### src/rtl/muldiv_if.sv
// Request/response bundle between the execute stage and the HI/LO multiply/divide engine.
interface muldiv_if #(
    parameter int WIDTH = 32
);
    logic             start;
    logic [2:0]       op;
    logic [WIDTH-1:0] src_a;
    logic [WIDTH-1:0] src_b;
    logic [WIDTH-1:0] hi_cur;
    logic [WIDTH-1:0] lo_cur;
    logic             cancel;
    logic             busy;
    logic             hilowe;
    logic [WIDTH-1:0] hi_o;
    logic [WIDTH-1:0] lo_o;

    modport master (
        output start, op, src_a, src_b, hi_cur, lo_cur, cancel,
        input  busy, hilowe, hi_o, lo_o
    );
    modport slave (
        input  start, op, src_a, src_b, hi_cur, lo_cur, cancel,
        output busy, hilowe, hi_o, lo_o
    );
endinterface

### src/rtl/muldiv_unit.sv
// HI/LO write-side engine: single-cycle MULT/MULTU, MTHI/MTLO, and a
// radix-2 restoring DIV/DIVU that stalls the pipeline through busy.
module muldiv_unit #(
    parameter int WIDTH     = 32,
    parameter int DIV_STEPS = WIDTH
) (
    input logic      cpu_clk_50M,
    input logic      cpu_rst,
    muldiv_if.slave  bus
);
    localparam int CW = $clog2(DIV_STEPS + 1);

    typedef logic [WIDTH-1:0] reg_t;
    typedef enum logic [1:0] {IDLE, DIV_RUN, DIV_FIX} state_t;

    state_t        state;
    reg_t          rem, quo, dvs;
    logic          q_neg, r_neg;
    logic [CW-1:0] cnt;
    logic          busy_r, hilowe_r;
    reg_t          hi_r, lo_r;

    // op[0] clear selects the signed flavour for both MULT and DIV
    logic               is_signed, a_neg, b_neg, step_ok;
    reg_t               abs_a, abs_b, quo_fix, rem_fix;
    logic [2*WIDTH-1:0] a_ext, b_ext, prod;
    logic [WIDTH:0]     rem_sh, diff;

    always_comb begin
        is_signed = ~bus.op[0];
        a_neg     = is_signed & bus.src_a[WIDTH-1];
        b_neg     = is_signed & bus.src_b[WIDTH-1];
        abs_a     = a_neg ? -bus.src_a : bus.src_a;
        abs_b     = b_neg ? -bus.src_b : bus.src_b;
        // Sign-extending to 2*WIDTH makes the low 2*WIDTH product bits correct for signed operands
        a_ext     = {{WIDTH{a_neg}}, bus.src_a};
        b_ext     = {{WIDTH{b_neg}}, bus.src_b};
        prod      = a_ext * b_ext;
        rem_sh    = {rem, quo[WIDTH-1]};
        diff      = rem_sh - {1'b0, dvs};
        step_ok   = ~diff[WIDTH];
        quo_fix   = q_neg ? -quo : quo;
        rem_fix   = r_neg ? -rem : rem;
    end

    always_ff @(posedge cpu_clk_50M) begin
        if (cpu_rst) begin
            state    <= IDLE;
            rem      <= '0;
            quo      <= '0;
            dvs      <= '0;
            q_neg    <= 1'b0;
            r_neg    <= 1'b0;
            cnt      <= '0;
            busy_r   <= 1'b0;
            hilowe_r <= 1'b0;
            hi_r     <= '0;
            lo_r     <= '0;
        end else begin
            hilowe_r <= 1'b0;
            case (state)
                IDLE: begin
                    if (bus.start && !bus.cancel) begin
                        case (bus.op)
                            3'b000, 3'b001: begin
                                hi_r     <= prod[2*WIDTH-1:WIDTH];
                                lo_r     <= prod[WIDTH-1:0];
                                hilowe_r <= 1'b1;
                            end
                            3'b010, 3'b011: begin
                                if (bus.src_b == '0) begin
                                    hi_r     <= bus.src_a;
                                    lo_r     <= '1;
                                    hilowe_r <= 1'b1;
                                end else begin
                                    rem    <= '0;
                                    quo    <= abs_a;
                                    dvs    <= abs_b;
                                    q_neg  <= a_neg ^ b_neg;
                                    r_neg  <= a_neg;
                                    cnt    <= '0;
                                    busy_r <= 1'b1;
                                    state  <= DIV_RUN;
                                end
                            end
                            3'b100: begin
                                hi_r     <= bus.src_a;
                                lo_r     <= bus.lo_cur;
                                hilowe_r <= 1'b1;
                            end
                            3'b101: begin
                                hi_r     <= bus.hi_cur;
                                lo_r     <= bus.src_a;
                                hilowe_r <= 1'b1;
                            end
                            default: ;
                        endcase
                    end
                end
                DIV_RUN: begin
                    if (bus.cancel) begin
                        state  <= IDLE;
                        busy_r <= 1'b0;
                    end else begin
                        rem <= step_ok ? diff[WIDTH-1:0] : rem_sh[WIDTH-1:0];
                        quo <= {quo[WIDTH-2:0], step_ok};
                        cnt <= cnt + CW'(1);
                        // busy drops as the last step lands so it covers exactly DIV_STEPS cycles
                        if (cnt == CW'(DIV_STEPS - 1)) begin
                            state  <= DIV_FIX;
                            busy_r <= 1'b0;
                        end
                    end
                end
                DIV_FIX: begin
                    state  <= IDLE;
                    busy_r <= 1'b0;
                    if (!bus.cancel) begin
                        hi_r     <= rem_fix;
                        lo_r     <= quo_fix;
                        hilowe_r <= 1'b1;
                    end
                end
                default: state <= IDLE;
            endcase
        end
    end

    assign bus.busy   = busy_r;
    assign bus.hilowe = hilowe_r;
    assign bus.hi_o   = hi_r;
    assign bus.lo_o   = lo_r;
endmodule
### src/flat_wrapper.sv
// flat-port wrapper written by rule: the top's interface ports become plain ports
module muldiv_unit_flat 
#(
    parameter int WIDTH     = 32,
    parameter int DIV_STEPS = WIDTH
)
  (cpu_clk_50M, cpu_rst, bus_start, bus_op, bus_src_a, bus_src_b, bus_hi_cur, bus_lo_cur, bus_cancel, bus_busy, bus_hilowe, bus_hi_o, bus_lo_o);
  muldiv_if #(.WIDTH(WIDTH)) bus_i ();
  input logic cpu_clk_50M;
  input logic cpu_rst;
  input wire logic [$bits(bus_i.start)-1:0] bus_start;
  input wire logic [$bits(bus_i.op)-1:0] bus_op;
  input wire logic [$bits(bus_i.src_a)-1:0] bus_src_a;
  input wire logic [$bits(bus_i.src_b)-1:0] bus_src_b;
  input wire logic [$bits(bus_i.hi_cur)-1:0] bus_hi_cur;
  input wire logic [$bits(bus_i.lo_cur)-1:0] bus_lo_cur;
  input wire logic [$bits(bus_i.cancel)-1:0] bus_cancel;
  output wire logic [$bits(bus_i.busy)-1:0] bus_busy;
  output wire logic [$bits(bus_i.hilowe)-1:0] bus_hilowe;
  output wire logic [$bits(bus_i.hi_o)-1:0] bus_hi_o;
  output wire logic [$bits(bus_i.lo_o)-1:0] bus_lo_o;
  assign bus_i.start = bus_start;
  assign bus_i.op = bus_op;
  assign bus_i.src_a = bus_src_a;
  assign bus_i.src_b = bus_src_b;
  assign bus_i.hi_cur = bus_hi_cur;
  assign bus_i.lo_cur = bus_lo_cur;
  assign bus_i.cancel = bus_cancel;
  assign bus_busy = bus_i.busy;
  assign bus_hilowe = bus_i.hilowe;
  assign bus_hi_o = bus_i.hi_o;
  assign bus_lo_o = bus_i.lo_o;
  muldiv_unit #(.WIDTH(WIDTH), .DIV_STEPS(DIV_STEPS)) u_core (.cpu_clk_50M(cpu_clk_50M), .cpu_rst(cpu_rst), .bus(bus_i));
endmodule
### config.mk
export PLATFORM = asap7
export DESIGN_NAME = muldiv_unit_flat
export DESIGN_NICKNAME = d
export VERILOG_FILES = /design/src/rtl/muldiv_if.sv /design/src/rtl/muldiv_unit.sv /design/src/flat_wrapper.sv
export SDC_FILE = /design/constraint.sdc
export NUM_CORES = 2
export LEC_CHECK = 0
export BUFFER_PORTS_ARGS = -buffer_cell BUFx2_ASAP7_75t_R
export CORE_ASPECT_RATIO = 1.5
export CORE_MARGIN = 0.75
export CORE_UTILIZATION = 40
export CORNER = BC
export DETAILED_ROUTE_END_ITERATION = 10
export PLACE_DENSITY_LB_ADDON = 0.3
export SKIP_CTS_REPAIR_TIMING = 1
export SYNTH_ARGS = -nofsm -noshare
export SYNTH_HDL_FRONTEND = slang
export SYNTH_SLANG_ARGS = --single-unit
### constraint.sdc
# times in ps, capacitances in fF
create_clock -name cpu_clk_50M -period 2320 [get_ports cpu_clk_50M]
set_input_delay 696 -clock cpu_clk_50M [delete_from_list [all_inputs] [get_ports cpu_clk_50M]]
set_output_delay 696 -clock cpu_clk_50M [all_outputs]
set_load 0.5 [all_outputs]
==> summary.txt <==
Outcome
  • Status: complete, no violations

GRT
  • Total track usage: 0.122
  • Largest net degree at the start of global routing: 78
  • Global-route wire length before repair: 30,200 um
  • Overflow after GRT: 0
  • Vias in the first global route: 52,600

Floorplanning
  • # rows: 195
  • Die area: 0.00200 mm^2
  • Die Span Y: 54.4 um
  • Total core area: 0.00186 mm^2
  • Ports: 201
  • Initial Utilization: 0.402
  • Die Wd: 36.8 um

Detailed routing
  • Final wirelength: 20,100 um
  • Vias: 53,900
  • Drt drc: 0
  • First-pass DRT Iterations: 4
  • Final ANT Viol Nets: 0
  • Vias per inst: 7.32
  • Initial DRC Count: 1,158
  • Routed WL per cell: 2.73 um

Synthesis
  • Register area share after synthesis: 0.0671
  • Unique masters post-synth: 41
  • Async set-reset flop share out of synthesis: 0
  • YS warnings: 1
  • Synthesized flop and latch total: 172
  • Syn_nets: 8,175
  • Ys flop type: DFFHQNx1
  • Synthesized area per cell: 0.106 um^2
  • Mapped Cells: 7,018
  • Post-Syn Area: 747 um^2

Place
  • DP Wirelength: 15,300 um
  • Port Buffers: 200
  • Routability cong.: 0.613

Setup path
  • CP required: 2372 ps
  • Buf/Inv on CP: 9
  • Critical Path AT: 1674 ps
  • Worst r2r src: u_core.rem[0]$_SDFFE_PP0P_
  • Worst Path Max Fanout: 76
  • Reg2reg setup slack: 1809 ps
  • CP Class: primary input to register
  • Slowest Stage Delay on Critical Path: 88 ps
  • Critical path launch point type: primary input
  • Kind of cell adding the most delay to the critical path: buffers and inverters
  • Worst Setup End Kind: register
  • Worst Setup SP: bus_op[0]
  • Top cell by count, worst path: INVx1
  • Crit-path slowest cell: INVx1

CTS
  • TritonCTS Buffers: 17
  • Clock Tree Buf Depth: 2
  • TritonCTS clock tree: built
  • Sink Count: 172
  • Worst-path clk slew: 11 ps
  • Root buffer cell: BUFx16f
  • H-tree Lvls: 4
  • Worst-Skew Late Latency: 60 ps

Timing
  • Setup Skew: 10.9 ps
  • Finish-stage setup viols: 0
  • Max-slew violations: 0
  • Slew of the pin with the lowest slew margin: 261 ps
  • Final period utilization: 0.699
  • Min Clock Period, post-route: 1622 ps
  • Slew margin rel.: 0.185
  • Final Hold Viols: 0
  • Max Freq: 617 MHz
  • RSZ-0062 raised after global routing: false
  • Total negative setup slack: 0 ps

Job
  • Max-Cap Viols: 0

Min path
  • Hold Crit Class: register to register
  • Worst Min Path Start: u_core.bus.lo_o[25]$_SDFFE_PP0P_

Cells and area
  • Layout area overhead: 1.81%
  • Share of layout cells above drive strength 1: 0.374
  • Layout Nets: 8,020
  • Commonest non-fill, non-tap cells in the layout: INVx1 (1,954), AND2x2 (1,117), FAx1 (1,022)
  • Diode count: 0
  • Seq. cell area: 50.2 um^2
  • Most common cell after layout, fill and taps aside: INVx1
  • Area occupied by multi-input gates: 581 um^2
  • Fill cells: 9,809
-- worst paths after layout --
| check | endpoint | depth (start not counted) |
|---|---|---|
| hold reg to reg | u_core.bus.lo_o[25]$_SDFFE_PP0P_ | 1 |
| setup / recovery | u_core.bus.hi_o[30]$_SDFFE_PP0P_ | 29 |
| setup reg to reg | u_core.rem[5]$_SDFFE_PP0P_ | 17 |
| hold / removal | u_core.bus.lo_o[25]$_SDFFE_PP0P_ | 1 |
-- flip-flops by register name, indices dropped and copies added (netlist names) --
name / cells
u_core.q_neg: 1
u_core.quo: 32
u_core.r_neg: 1
u_core.state: 2
u_core.rem: 32
u_core.dvs: 32
u_core.bus.hilowe: 1
u_core.bus.busy: 1
u_core.cnt: 6
u_core.bus.hi_o: 32
u_core.bus.lo_o: 32
-- metal layers --
metal	wire length [um]	track usage	part of all wire	up-vias
M6	0	0	0	0
M2	6120	0.249	0.30	32100
M7	0	0	0	-
M5	578	0.0225	0.029	2
M4	2070	0.0244	0.10	345
M3	11300	0.288	0.56	3382
M1	-	-	-	18000
-- logic make-up after synthesis --
logic type,Yosys count,share of synthesized area
DFF,172,0.0671
and+or+nand+nor,1942,0.229
xor gates and xnor gates,605,0.130
buffers and inverters,2372,0.155
adders and majority gates,1168,0.305
AOI/OAI and AO/OA,759,0.114
-- area by class of cell --
type,count,area share
repair buffers,243,0.0245
multi-input cells,4474,0.764
well taps,488,0.0187
flip-flops and latches,172,0.0659
inverters,1955,0.112
clock inverters,14,0.00483
clock buffers,18,0.00972
-- synth_stat cells, types with 2 or more instances --
master | n | area [um^2]
NOR2x1 | 184 | 16.1
AO31x2 | 3 | 0.700
AO21x1 | 222 | 19.4
OR3x1 | 89 | 7.79
OA21x2 | 154 | 15.7
BUFx2 | 413 | 30.1
AO221x1 | 57 | 8.31
AO222x2 | 7 | 1.22
AO211x2 | 2 | 0.467
BUFx3 | 4 | 0.350
AOI21x1 | 32 | 3.73
AOI22x1 | 3 | 0.437
FAx1 | 1022 | 209
NAND2x1 | 248 | 21.7
XOR2x2 | 191 | 30.6
AND2x2 | 1117 | 97.7
OR5x1 | 4 | 0.467
OR2x2 | 122 | 10.7
OR4x1 | 20 | 2.04
OAI22x1 | 6 | 0.875
OA222x2 | 18 | 3.15
AND4x1 | 27 | 2.76
AO32x1 | 48 | 5.60
OA211x2 | 115 | 13.4
INVx1 | 1955 | 85.5
AND5x1 | 4 | 0.467
OAI21x1 | 63 | 7.35
DFFHQNx1 | 172 | 50.2
NAND3x1 | 3 | 0.481
AND3x1 | 120 | 10.5
AO22x1 | 13 | 1.71
MAJx2 | 146 | 19.2
AOI211x1 | 12 | 2.10
XNOR2x2 | 414 | 66.4
OA31x2 | 2 | 0.437
-- per-stage QoR --
stage                     cells  setup slack (ps)  cell area, um^2   util  hold slack [ps]
after floorplan            7018               785              747      -             39.0
after global placement     7331               662              749  0.404             40.2
after detailed placement   7332               663              750  0.404             40.2
after CTS                  7364               725              761  0.410             40.9
after global routing       7364               675              761  0.410             41.5
final                      7364               698              761  0.410             40.4
Power is not shown: default switching activity piles up to over one toggle a cycle in this logic, so the estimate is an artifact.
